--- src/rtl/wb_pkg.sv ---
// Shared types and helpers for the writeback-port arbiter: request payload,
// architectural register constants and the rd_is_x1/rd_is_xn derivation.
package wb_pkg;

  localparam logic [4:0] REG_X0 = 5'd0;
  localparam logic [4:0] REG_X1 = 5'd1;

  typedef struct packed {
    logic [4:0]  idx;
    logic [31:0] data;
  } wb_req_t;

  typedef struct packed {
    logic is_x1;
    logic is_xn;
  } rd_flags_t;

  function automatic rd_flags_t rd_flags(input logic [4:0] idx);
    rd_flags_t f;
    f.is_x1 = (idx == REG_X1);
    f.is_xn = (idx > REG_X1);
    return f;
  endfunction

endpackage

--- src/rtl/wb_ll_fifo.sv ---
// Circular buffer for long-latency results with per-entry valid bits,
// index-match invalidation, two busy lookup ports and skip-invalid pop.
module wb_ll_fifo
  import wb_pkg::*;
#(
  parameter int DEPTH = 2
) (
  input  logic       clk,
  input  logic       rst,
  input  logic       push,
  input  wb_req_t    push_req,
  input  logic       pop,
  input  logic       inv_en,
  input  logic [4:0] inv_idx,
  input  logic [4:0] chk_a_idx,
  input  logic [4:0] chk_b_idx,
  output logic       chk_a_busy,
  output logic       chk_b_busy,
  output logic       full,
  output logic       head_valid,
  output wb_req_t    head_req
);

  localparam int AW = $clog2(DEPTH);
  localparam int CW = AW + 1;

  wb_req_t          mem_q [DEPTH];
  logic [DEPTH-1:0] valid_q, valid_d;
  logic [AW-1:0]    head_q, head_d, tail_q, tail_d;
  logic [CW-1:0]    count_q, count_d;
  logic             found;
  logic [AW-1:0]    sel_ptr;
  logic [CW-1:0]    drop_n;
  logic             do_drop;

  // Oldest valid entry wins; descending scan lets the lowest offset overwrite.
  // NOTE: every always_comb output gets a default first so no latch is inferred.
  always_comb begin
    found   = 1'b0;
    sel_ptr = head_q;
    drop_n  = count_q;
    for (int i = DEPTH - 1; i >= 0; i--) begin
      if (CW'(i) < count_q && valid_q[head_q + AW'(i)]) begin
        found   = 1'b1;
        sel_ptr = head_q + AW'(i);
        drop_n  = CW'(i + 1);
      end
    end
  end

  assign head_valid = found;
  assign head_req   = mem_q[sel_ptr];
  assign full       = (count_q == CW'(DEPTH));
  // With no valid entry left, every occupied slot is stale and drains at once.
  assign do_drop    = (pop & found) | ~found;

  always_comb begin
    valid_d = valid_q;
    head_d  = head_q;
    tail_d  = tail_q;
    count_d = count_q;
    if (inv_en) begin
      for (int i = 0; i < DEPTH; i++) begin
        if (valid_q[i] && mem_q[i].idx == inv_idx) valid_d[i] = 1'b0;
      end
    end
    if (pop && found) valid_d[sel_ptr] = 1'b0;
    if (do_drop) begin
      head_d  = head_q + AW'(drop_n);
      count_d = count_q - drop_n;
    end
    if (push) begin
      valid_d[tail_q] = 1'b1;
      tail_d          = tail_q + AW'(1);
      count_d         = count_d + CW'(1);
    end
  end

  always_comb begin
    chk_a_busy = 1'b0;
    chk_b_busy = 1'b0;
    for (int i = 0; i < DEPTH; i++) begin
      if (valid_q[i] && mem_q[i].idx == chk_a_idx) chk_a_busy = 1'b1;
      if (valid_q[i] && mem_q[i].idx == chk_b_idx) chk_b_busy = 1'b1;
    end
    if (push && push_req.idx == chk_a_idx) chk_a_busy = 1'b1;
    if (push && push_req.idx == chk_b_idx) chk_b_busy = 1'b1;
    if (chk_a_idx == REG_X0) chk_a_busy = 1'b0;
    if (chk_b_idx == REG_X0) chk_b_busy = 1'b0;
  end

  // NOTE: sequential state uses non-blocking assignments so all flops update together.
  always_ff @(posedge clk) begin
    if (rst) begin
      valid_q <= '0;
      head_q  <= '0;
      tail_q  <= '0;
      count_q <= '0;
    end else begin
      valid_q <= valid_d;
      head_q  <= head_d;
      tail_q  <= tail_d;
      count_q <= count_d;
    end
  end

  // NOTE: payload storage is not reset; the valid bits alone decide what is live.
  always_ff @(posedge clk) begin
    if (push) mem_q[tail_q] <= push_req;
  end

endmodule

--- src/rtl/wb_port_arb.sv ---
// Regfile write-port arbiter: pipeline results versus buffered long-latency
// results, with a starvation counter that forces a one-cycle writeback stall.
module wb_port_arb
  import wb_pkg::*;
#(
  parameter int DEPTH      = 2,
  parameter int STARVE_MAX = 4
) (
  input  logic        clk,
  input  logic        rst,
  input  logic        pipe_wr_reg,
  input  logic [4:0]  pipe_wr_regindex,
  input  logic [31:0] pipe_wr_wdata,
  input  logic        pipe_rd_is_x1,
  input  logic        pipe_rd_is_xn,
  input  logic        pipe_exporint,
  input  logic        ll_valid,
  output logic        ll_ready,
  input  logic [4:0]  ll_regindex,
  input  logic [31:0] ll_wdata,
  output logic        wb_stall_req,
  input  logic [4:0]  chk_rs1idx,
  input  logic [4:0]  chk_rs2idx,
  output logic        chk_rs1_busy,
  output logic        chk_rs2_busy,
  output logic        wb2regfile_wr_reg,
  output logic [4:0]  wb2regfile_wr_regindex,
  output logic [31:0] wb2regfile_wr_wdata,
  output logic        wb2regfile_rd_is_x1,
  output logic        wb2regfile_rd_is_xn
);

  localparam int SW = $clog2(STARVE_MAX + 1);

  logic [SW-1:0] starve_q, starve_d;
  logic          full, head_valid, push, pipe_act, grant_buf, busy_a, busy_b;
  wb_req_t       head_req;
  rd_flags_t     head_flags;

  assign ll_ready     = ~rst & ~full;
  assign push         = ll_valid & ll_ready & (ll_regindex != REG_X0);
  assign wb_stall_req = ~rst & (starve_q == SW'(STARVE_MAX));
  assign pipe_act     = ~rst & pipe_wr_reg & ~pipe_exporint & ~wb_stall_req;
  assign grant_buf    = ~rst & head_valid & (wb_stall_req | ~pipe_act);
  assign chk_rs1_busy = ~rst & busy_a;
  assign chk_rs2_busy = ~rst & busy_b;
  assign head_flags   = rd_flags(head_req.idx);

  wb_ll_fifo #(.DEPTH(DEPTH)) u_fifo (
    .clk        (clk),
    .rst        (rst),
    .push       (push),
    .push_req   ('{idx: ll_regindex, data: ll_wdata}),
    .pop        (grant_buf),
    .inv_en     (pipe_act & (pipe_wr_regindex != REG_X0)),
    .inv_idx    (pipe_wr_regindex),
    .chk_a_idx  (chk_rs1idx),
    .chk_b_idx  (chk_rs2idx),
    .chk_a_busy (busy_a),
    .chk_b_busy (busy_b),
    .full       (full),
    .head_valid (head_valid),
    .head_req   (head_req)
  );

  // Idle and pipeline grants both present the pipeline inputs.
  always_comb begin
    wb2regfile_wr_reg      = pipe_act | grant_buf;
    wb2regfile_wr_regindex = pipe_wr_regindex;
    wb2regfile_wr_wdata    = pipe_wr_wdata;
    wb2regfile_rd_is_x1    = pipe_rd_is_x1;
    wb2regfile_rd_is_xn    = pipe_rd_is_xn;
    if (grant_buf) begin
      wb2regfile_wr_regindex = head_req.idx;
      wb2regfile_wr_wdata    = head_req.data;
      wb2regfile_rd_is_x1    = head_flags.is_x1;
      wb2regfile_rd_is_xn    = head_flags.is_xn;
    end
  end

  always_comb begin
    starve_d = '0;
    if (head_valid && !grant_buf) starve_d = starve_q + SW'(1);
  end

  always_ff @(posedge clk) begin
    if (rst) starve_q <= '0;
    else     starve_q <= starve_d;
  end

endmodule

--- config.mk ---
export PLATFORM = asap7
export DESIGN_NAME = wb_port_arb
export DESIGN_NICKNAME = d
export VERILOG_FILES = /design/src/rtl/wb_pkg.sv /design/src/rtl/wb_ll_fifo.sv /design/src/rtl/wb_port_arb.sv
export SDC_FILE = /design/constraint.sdc
export NUM_CORES = 1
export LEC_CHECK = 0
export BUFFER_PORTS_ARGS = -buffer_cell BUFx2_ASAP7_75t_R
export CELL_PAD_IN_SITES_DETAIL_PLACEMENT = 0
export CELL_PAD_IN_SITES_GLOBAL_PLACEMENT = 1
export CORE_ASPECT_RATIO = 0.9
export CORE_MARGIN = 1.5
export CORE_UTILIZATION = 30
export CORNER = TC
export DETAILED_ROUTE_END_ITERATION = 6
export PLACE_DENSITY = 0.69
export SLEW_MARGIN = 25
export SYNTH_ARGS = -nofsm -noshare
export SYNTH_HDL_FRONTEND = slang
export SYNTH_HIERARCHICAL = 1
export SYNTH_MINIMUM_KEEP_SIZE = 0
export SYNTH_SLANG_ARGS = --single-unit
--- constraint.sdc ---
# times in ps, capacitances in fF
create_clock -name clk -period 1250 [get_ports clk]
set_input_delay 62.5 -clock clk [delete_from_list [all_inputs] [get_ports clk]]
set_output_delay 62.5 -clock clk [all_outputs]
set_load 1 [all_outputs]
==> results of run 1 <==
-- worst max path at each step --
stage	endpoint	start	slack, ps	depth (start not counted)
2_1_floorplan	u_fifo/count_q[1]	u_fifo/valid_q[1]	838	14
5_1_grt	wb2regfile_rd_is_x1	u_fifo/head_q	670	8
3_5_place_dp	u_fifo/valid_q[1]	u_fifo/count_q[1]	754	8
6_report	wb2regfile_rd_is_x1	u_fifo/head_q	697	8
4_1_cts	wb2regfile_rd_is_x1	u_fifo/head_q	692	8
3_3_place_gp	u_fifo/valid_q[1]	u_fifo/count_q[1]	761	8
-- metrics by stage --
stage	worst slack [ps]	power (mW)	utilization	instance area [sq um]	instances
2_1_floorplan	838.4	0.1993	-	73.67	564
3_3_place_gp	761.0	0.2115	0.3446	82.74	766
3_5_place_dp	754.2	0.2126	0.3446	82.74	766
4_1_cts	692.4	0.2703	0.3535	84.88	781
5_1_grt	669.6	0.2783	0.3547	85.18	783
6_report	696.9	0.2690	0.3547	85.18	783
-- sequential cells by signal (all words and copies together) (netlist names) --
name	flops
u_fifo/count_q	2
u_fifo/head_q	1
starve_q	3
u_fifo/mem_q	74
u_fifo/valid_q	2
u_fifo/tail_q	1
-- area by class of cell --
cell class                 count  share of cell area
multi-input combinational    421              0.5217
inverter                      14            0.007703
clock buffer                  14             0.02396
sequential                    83              0.2841
tap                          108             0.03697
timing repair buffer         142              0.1243
clock inverter                 1            0.001198
-- power groups by stage --
| stage | Combinational [mW] | Clock, mW | Sequential [mW] |
|---|---|---|---|
| after global placement | 0.0813 | 0 | 0.130 |
| after detailed placement | 0.0823 | 0 | 0.130 |
| after CTS | 0.0826 | 0.0605 | 0.127 |
| after floorplan | 0.0733 | 0 | 0.126 |
| after global routing | 0.0867 | 0.0631 | 0.129 |
| final | 0.0825 | 0.0593 | 0.127 |
-- critical path, cell delays in order, from the launching register on --
cell	delay, ps
DFFHQNx1	87
NAND2x2	31
OAI21x1	26
OAI22x1	36
AND2x2	81
OAI21x1	30
BUFx3	55
AO32x1	49
BUFx2	21
-- layout by cell type, fill, tap and decap left out, types with 3 or more instances in the layout --
master,instances
BUFx10,3
OR4x1,4
OR2x2,5
XOR2x2,27
OR3x1,5
AND4x1,7
AND3x1,13
AO22x2,3
NOR2x1,81
DFFHQNx1,83
INVx1,11
OA21x2,9
AND2x2,25
BUFx4,9
XNOR2x2,9
INVx2,3
OA211x2,40
AND2x4,21
BUFx2,135
OAI22x1,3
AO21x1,114
BUFx3,6
AOI21x1,38
-- per-layer routing --
metal	vias up	share of wire
M7	-	0
M6	0	0
M5	0	0.041
M4	77	0.082
M3	330	0.45
M2	2911	0.43
M1	2162	-
-- logic make-up after synthesis --
family | after synthesis | share of synthesized area
XOR/XNOR | 38 | 0.08312
AND/OR/NAND/NOR | 167 | 0.2197
flip-flops | 83 | 0.3285
buffers and inverters | 60 | 0.06828
AO/OA/AOI/OAI | 216 | 0.3004
==> reports/results.ini, run 1 <==
[status]
status=completed

[clock_network]
cts_tree=built
clock_sinks=83
clock_latency_ps=65
cts_buffers=9
clock_path_buffers=2
cts_setup_buffers=0
clk_pin_slew_worst_paths_ps=26
ctsHoldBuffers=0
ctsResizeCount=0
cts-root-buf=BUFx4
htreeDepth=3

[synthesis]
ys_ff_latch=83
synth_cells=564
synthTopCellsByArea=DFFHQNx1 33%, AO21x1 14%, NOR2x1 9.6%, OA211x2 6.3%, AOI21x1 6.0%
yosysTopAreaCell=DFFHQNx1
async_flop_share=0
synth_top_cell_area_share=0.3285
yosys-top-cells-count=114 x AO21x1, 83 x DFFHQNx1, 81 x NOR2x1
yosysMostFrequentCell=AO21x1
avgSynthCellArea_sq_um=0.1306
synthesis.nets=655
yosysSeqAreaShare=0.3285
yosysUniqueCellTypes=35
yosysWarnings=33
synthesis.area_sq_um=73.67
ys.flop_type=DFFHQNx1

[final_layout]
drive_above_1_share=0.4459
fill_cells=1165
n_antenna_cell=0
multi_input_comb_area_sq_um=44.44
fin_nets=762
final-seq-area_sq_um=24.20
area_growth_pct=15.61

[timing]
fin_crit_sh=0.4425
rsz0062_at_grt=false
hold_ws_ps=15.95
max_freq_mhz=1808
setup_viol=0
fin_skew_ps=4.082
worst_pin_slew_ps=204.0
final-hold-violation-count=0
fin_crit_ps=553.1
slew_violations=0
finalSetupTns_ps=0
maxSlewHeadroom=0.3625

[setup_path]
critical_path_class=reg -> out
required_ps=1188
end_kind=output pin
r2r_start=u_fifo/head_q
r2r_slack_ps=775
reg2reg_depth=12
startpoint_type=register
path_max_fanout=40
reg2reg_to=u_fifo/count_q[1]
crit_arrival_ps=491

[detailed_routing]
drtPass1Iterations=4
initialDrtViolationCount=128
wl_m2_um=798
wl_m4_um=151
drc=0
num_vias=5480
routed_wl_um=1850
via_per_inst=6.999
wl_m3_um=826
wl_per_cell_um=2.363
ant_nets=0

[min_path]
worstHoldPathCells=2
hp-start=ll_wdata[12]
hold-path-endpoint=u_fifo/mem_q[1][12]
worstHoldPathType=in -> reg

[global_route]
grt_use_m3=0.1179
grt-ovfl-total=0
globalRoute.busiestLayer=M2
gr-usage-m2=0.1507
grt_max_degree=50
grtUsagem4=0.02788
grt_pass1_wl_um=2866
grt_pass1_vias=5303
grt_usage=0.06398

[die]
core_sq_um=240.1
ios=135
fp-row-count=54
start_util=0.3068
chipWidth_um=19.52
dieArea_sq_um=348.7
dieHeight_um=17.87

[pwr]
seq_power_share=0.473
clkPwrFrac=0.220
pwr-share-comb=0.307
p_switching_mw=0.07812
p_int_mw=0.1908
leakagePower_nw=71.52
switching_share=0.2904
power_density_nw_per_um2=3159
max-vdd-ir-drop_mv=0.9492

[place]
port_buffers=134
dpl.hpwl_um=1332
gp_congestion=0.5527

[run]
max_cap_violations=0

Note: power is estimated with default switching activity, not from simulation.
==> run 2, diff against run 1 <==
Clock period 1250 ps to 540 ps, I/O delays scaled along.
==> run 2 against run 1 <==
Compared with the run above:
- sequential share of layout area is 1.6 points lower
- global-route usage is 0.052 points higher
- non-clock buffer count is 72 higher
- clock power increased by 130%
- count of clock-buffer cells in the layout fell by 1
- critical path type unchanged
- largest cell class unchanged
==> reports/results.ini, run 2 (synthesis gave the netlist of run 1 again) <==
[timing]
worst_slack_ps=56.81  ; was 696.9 ps
fin_crit_sh=0.8948
worst_pin_slew_ps=201.2  ; was 204.0 ps
rsz0062_at_grt=false  ; unchanged
fin_crit_ps=483.2
max_freq_mhz=2070
setup_viol=0  ; unchanged
slew_violations=0  ; unchanged
maxSlewHeadroom=0.3712  ; was 0.3625
finalSetupTns_ps=0  ; unchanged
fin_skew_ps=3.884  ; was 4.082 ps
hold_ws_ps=7.368  ; was 15.95 ps
final-hold-violation-count=0  ; unchanged

[clock_network]
clk_pin_slew_worst_paths_ps=26  ; about the same
cts-root-buf=BUFx4  ; unchanged
htreeDepth=3  ; unchanged
clock_latency_ps=65  ; about the same
clock_path_buffers=2  ; unchanged
clock_sinks=83  ; unchanged
cts_buffers=9  ; unchanged
cts_tree=built  ; unchanged

[pwr]
max-vdd-ir-drop_mv=2.516  ; was 0.9492 mV
leakagePower_nw=76.43  ; was 71.52 nW
power_density_nw_per_um2=6973  ; was 3159 nW/um^2

[final_layout]
mostFrequentLayoutCells=206 x BUFx2, 114 x AO21x1, 83 x DFFHQNx1  ; was 135 x BUFx2, 114 x AO21x1, 83 x DFFHQNx1
fin_nets=834  ; was 762
layout.cells.most_common=BUFx2  ; unchanged
drive_above_1_share=0.4993  ; was 0.4459
final_core_util=0.3766  ; was 0.3547
n_antenna_cell=0  ; unchanged
largest_reg_flops=74  ; unchanged
fill_cells=1150  ; was 1165
final-seq-area_sq_um=24.20  ; unchanged
top_register=u_fifo/mem_q  ; unchanged
area_growth_pct=22.74  ; was 15.61%
largest_registers=u_fifo/mem_q x74, starve_q x3  ; unchanged
multi_input_comb_area_sq_um=44.44  ; unchanged

[setup_path]
r2r_slack_ps=140  ; was 775 ps
cp_slowest_cell=DFFHQNx1  ; unchanged
slowest_delay_ps=90  ; was 87 ps
reg2reg_to=u_fifo/count_q[1]  ; unchanged
crit_arrival_ps=456  ; was 491 ps
crit_start=u_fifo/valid_q[0]  ; was u_fifo/head_q
cp_num_buf_inv=3  ; was 2
path_max_fanout=22  ; was 40
reg2reg_depth=12  ; unchanged
end_kind=output pin  ; unchanged
startpoint_type=register  ; unchanged
path_delay_family=compound AO/OA/AOI/OAI gates  ; unchanged
r2r_start=u_fifo/head_q  ; unchanged
required_ps=513  ; was 1188 ps
cp_cell_sequence=INVx2 -> OA21x2 -> OAI22x1 -> BUFx6f -> AOI21x1 -> OA211x2 -> AO21x1 -> BUFx2  ; was NAND2x2 -> OAI21x1 -> OAI22x1 -> AND2x2 -> OAI21x1 -> BUFx3 -> AO32x1 -> BUFx2
critical_path_class=reg -> out  ; unchanged

[global_route]
grt_pass1_wl_um=2954  ; was 2866 um
grt_max_degree=76  ; was 50
grt_usage=0.06450  ; was 0.06398
grt-ovfl-total=0  ; unchanged
grt_pass1_vias=5736  ; was 5303

[min_path]
worstHoldPathCells=3  ; was 2
worstHoldPathType=in -> reg  ; unchanged
hold-path-endpoint=u_fifo/mem_q[1][34]  ; was u_fifo/mem_q[1][12]
hp-start=ll_regindex[2]  ; was ll_wdata[12]

[die]
fp-row-count=54  ; unchanged
chipWidth_um=19.52  ; unchanged
ios=135  ; unchanged
dieArea_sq_um=348.7  ; unchanged
core_sq_um=240.1  ; unchanged
start_util=0.3068  ; unchanged
dieHeight_um=17.87  ; unchanged

[detailed_routing]
routed_wl_um=1867  ; was 1850 um
drc=0  ; unchanged
initialDrtViolationCount=108  ; was 128
drtPass1Iterations=4  ; unchanged
ant_nets=0  ; unchanged
via_per_inst=6.731  ; was 6.999
num_vias=5755  ; was 5480
wl_per_cell_um=2.184  ; was 2.363 um

[place]
pre_cts_ws_ps=128.6  ; was 754.2 ps
port_buffers=134  ; unchanged
gp_congestion=0.5361  ; was 0.5527
dpl.hpwl_um=1346  ; was 1332 um

[run]
max_cap_violations=0  ; unchanged

[status]
status=completed  ; unchanged

[run 2: changes by cell type in the layout (fill, tap and decap cells not counted)]
cell	delta
BUFx24	+1
INVx3	+2
BUFx10	-3
BUFx4f	+1
BUFx2	+71
BUFx3	+1
INVx5	-1
[run 2: how the worst max path moves through the flow]
stage               slack, ps                      to  cells after the start
CTS                        53  wb2regfile_wr_wdata[3]                      8
floorplan                 128       u_fifo/count_q[1]                     14
global placement          135     wb2regfile_rd_is_xn                      8
global route               33  wb2regfile_wr_wdata[1]                      8
detailed placement        129  wb2regfile_wr_wdata[3]                      8
finish                     57  wb2regfile_wr_wdata[5]                      8
[run 2: layout make-up]
| type | count | area share |
|---|---|---|
| clock buffer | 13 | 0.02193 |
| clock inverter | 2 | 0.001612 |
| inverter | 14 | 0.007256 |
| multi-input combinational | 421 | 0.4915 |
| sequential | 83 | 0.2677 |
| tap | 108 | 0.03483 |
| timing repair buffer | 214 | 0.1753 |
[run 2: per-layer routing]
metal  wire length, um  vias to the layer above  global-route usage
M7                   0                        -                   0
M6                   0                        0                   0
M5                  72                        0             0.01869
M4                 136                       78             0.02292
M3                 875                      280              0.1280
M2                 782                     3092              0.1446
M1                   -                     2305                   -
[run 2: worst reg2reg max path: cells and delay by family, from the launching register on]
family          cells  stage delay (ps)
compound gates      5              130
simple gates        4              104
flops               1               88
buf+inv             2               46
xor+xnor            1               24
[run 2: repair_timing]
item                                   4_1_cts  5_1_grt
setup buffers                                0        0
endpoints found under the hold margin       75        0
gates resized for setup                      0        0
hold buffers                                71        0
[run 2: stage by stage]
stage | instances | area, sq um | total power, mW
floorplan | 564 | 73.67 | 0.4612
global placement | 769 | 83.12 | 0.4898
detailed placement | 769 | 83.12 | 0.4928
CTS | 855 | 90.43 | 0.6343
global route | 855 | 90.43 | 0.6515
finish | 855 | 90.43 | 0.6305
[run 2: power by group]
part / leakage (nW) / internal (mW) / switching (mW)
combinational: 54.6 / 0.125 / 0.0745
clock: 2.86 / 0.0734 / 0.0633
sequential: 19.0 / 0.249 / 0.0454
total: 76.4 / 0.447 / 0.183
==> run 3, diff against run 2 <==
Settings changed: CORE_ASPECT_RATIO 0.9 to default.
==> run 3 against run 2 <==
Compared with the run above:
- register-to-register slack hardly changed
- clock power is 15% higher
- die area hardly changed
- non-clock buffer count is 2 higher
- maximum frequency is 0.97% higher
- worst setup slack better by 4.6 ps
- sequential power hardly changed
- cell count is 1.1% higher
- design area is 0.76% higher
- critical path type unchanged
- largest cell class unchanged
- largest power group unchanged
==> reports/results.ini, run 3 (synthesis gave the netlist of run 1 again) <==
[status]
status=completed  ; unchanged

[detailed_routing]
ant_nets=0  ; unchanged
routed_wl_um=1853  ; was 1867 um
drtPass1Iterations=2  ; was 4
num_vias=5811  ; was 5755
initialDrtViolationCount=106  ; was 108
via_per_inst=6.726  ; was 6.731
drc=0  ; unchanged
wl_per_cell_um=2.145  ; was 2.184 um

[pwr]
leakagePower_nw=77.20  ; was 76.43 nW
power_density_nw_per_um2=7158  ; was 6973 nW/um^2
max-vdd-ir-drop_mv=2.033  ; was 2.516 mV

[setup_path]
required_ps=513  ; about the same
reg2reg_depth=12  ; unchanged
critical_path_class=reg -> out  ; unchanged
cp_slowest_cell=DFFHQNx1  ; unchanged
path_max_fanout=23  ; was 22
path_delay_family=compound AO/OA/AOI/OAI gates  ; unchanged
cp_cell_sequence=INVx2 -> OA21x2 -> OA22x2 -> BUFx3 -> AND2x4 -> AOI21x1 -> OA211x2 -> AO21x1 -> BUFx2  ; was INVx2 -> OA21x2 -> OAI22x1 -> BUFx6f -> AOI21x1 -> OA211x2 -> AO21x1 -> BUFx2
r2r_slack_ps=140  ; about the same
reg2reg_to=u_fifo/count_q[1]  ; unchanged
startpoint_type=register  ; unchanged
end_kind=output pin  ; unchanged
slowest_delay_ps=88  ; was 90 ps
r2r_start=u_fifo/valid_q[0]  ; was u_fifo/head_q
crit_arrival_ps=452  ; was 456 ps
cp_num_buf_inv=3  ; unchanged

[place]
place_inst=777  ; was 769
port_buffers=134  ; unchanged
gp_congestion=0.5219  ; was 0.5361
dpl.hpwl_um=1351  ; was 1346 um

[global_route]
grt_pass1_vias=5733  ; was 5736
grt_use_m3=0.1264  ; was 0.1280
grt_max_degree=40  ; was 76
grt-ovfl-total=0  ; unchanged
grt_pass1_wl_um=2851  ; was 2954 um
grtUsagem4=0.01969  ; was 0.02292
globalRoute.busiestLayer=M2  ; unchanged
grt_usage=0.06376  ; was 0.06450
gr-usage-m2=0.1415  ; was 0.1446

[final_layout]
n_antenna_cell=0  ; unchanged
layout.cells.most_common=BUFx2  ; unchanged
top_register=u_fifo/mem_q  ; unchanged
area_growth_pct=23.67  ; was 22.74%
finalNonFillerCells=864  ; was 855
drive_above_1_share=0.5013  ; was 0.4993
final_core_util=0.3793  ; was 0.3766
mostFrequentLayoutCells=205 x BUFx2, 114 x AO21x1, 83 x DFFHQNx1  ; was 206 x BUFx2, 114 x AO21x1, 83 x DFFHQNx1
fin_nets=836  ; was 834
largest_registers=u_fifo/mem_q x74, starve_q x3  ; unchanged
largest_reg_flops=74  ; unchanged

[clock_network]
ctsResizeCount=0  ; unchanged
clk_pin_slew_worst_paths_ps=27  ; was 26 ps
cts_setup_buffers=0  ; unchanged
clock_latency_ps=66  ; was 65 ps
clock_path_buffers=2  ; unchanged
htreeDepth=3  ; unchanged
clock_sinks=83  ; unchanged
cts_tree=built  ; unchanged
cts-root-buf=BUFx4  ; unchanged
cts_buffers=9  ; unchanged

[timing]
fin_crit_ps=478.6  ; was 483.2 ps
finalSetupTns_ps=0  ; unchanged
fin_skew_ps=3.899  ; was 3.884 ps
rsz0062_at_grt=false  ; unchanged
fin_crit_sh=0.8862  ; was 0.8948
hold_ws_ps=5.774  ; was 7.368 ps
worst_pin_slew_ps=141.1  ; was 201.2 ps
max_freq_mhz=2090  ; was 2070 MHz
slew_violations=0  ; unchanged
setup_viol=0  ; unchanged
maxSlewHeadroom=0.5590  ; was 0.3712
final-hold-violation-count=0  ; unchanged

[die]
chipWidth_um=18.67  ; was 19.52 um
ios=135  ; unchanged
start_util=0.3067  ; was 0.3068
core_sq_um=240.2  ; was 240.1 sq um
fp-row-count=57  ; was 54
dieArea_sq_um=348.6  ; was 348.7 sq um
dieHeight_um=18.67  ; was 17.87 um

[min_path]
hold-path-endpoint=u_fifo/mem_q[0][36]  ; was u_fifo/mem_q[1][34]
hp-start=ll_regindex[4]  ; was ll_regindex[2]
worstHoldPathCells=3  ; unchanged
worstHoldPathType=in -> reg  ; unchanged

[run]
max_cap_violations=0  ; unchanged

run 3: how the worst max path moves through the flow:
stage	from	to	slack [ps]	cells after the start
2_1_floorplan	u_fifo/valid_q[1]	u_fifo/count_q[1]	128	14
3_3_place_gp	u_fifo/valid_q[0]	wb2regfile_wr_wdata[19]	138	9
3_5_place_dp	u_fifo/valid_q[0]	wb2regfile_wr_wdata[19]	134	9
4_1_cts	u_fifo/valid_q[0]	wb2regfile_wr_wdata[19]	58	9
5_1_grt	u_fifo/valid_q[0]	wb2regfile_wr_wdata[19]	41	9
6_report	u_fifo/valid_q[0]	wb2regfile_wr_wdata[23]	61	9
run 3: metrics by stage:
stage	setup WS [ps]	power [mW]	cell area, sq um
floorplan	128.4	0.4612	73.67
global placement	137.6	0.4895	83.35
detailed placement	134.1	0.4931	83.35
CTS	58.37	0.6541	91.11
global route	41.01	0.6718	91.11
finish	61.43	0.6521	91.11
run 3: layout make-up:
class / count / area, sq um
Fill cell: 1195 / 149.1
Multi-Input combinational cell: 421 / 44.44
Sequential cell: 83 / 24.20
Timing Repair Buffer: 216 / 15.91
Tap cell: 114 / 3.324
Clock buffer: 14 / 2.406
Inverter: 14 / 0.6561
Clock inverter: 2 / 0.1750
run 3: report_power, final:
group | total (mW) | internal [mW] | switching [mW]
Combinational | 0.199 | 0.125 | 0.0742
Sequential | 0.294 | 0.249 | 0.0457
Clock | 0.158 | 0.0918 | 0.0667
Total | 0.652 | 0.465 | 0.187
run 3: worst register-to-register path, stage delays in order (launching register included):
cell and delay, ps:
DFFHQNx1 88, NAND2x2 29, OAI21x1 27, OAI22x1 35, AND2x2 30, OAI21x1 14, INVx1 31, INVx1 13
OR3x1 30, AO21x1 27, AO21x1 29, XNOR2x1 24, NOR2x1 11
run 3: what timing repair did:
action,4_1_cts,5_1_grt
hold buffers,71,0
hold endpoints to repair,75,0
endpoints found under the setup margin,0,0
run 3: per-layer routing:
| layer | part of all wire | wire length [um] |
|---|---|---|
| M4 | 0.075 | 139 |
| M6 | 0 | 0 |
| M2 | 0.41 | 763 |
| M5 | 0.045 | 84 |
| M7 | 0 | 0 |
| M3 | 0.47 | 866 |
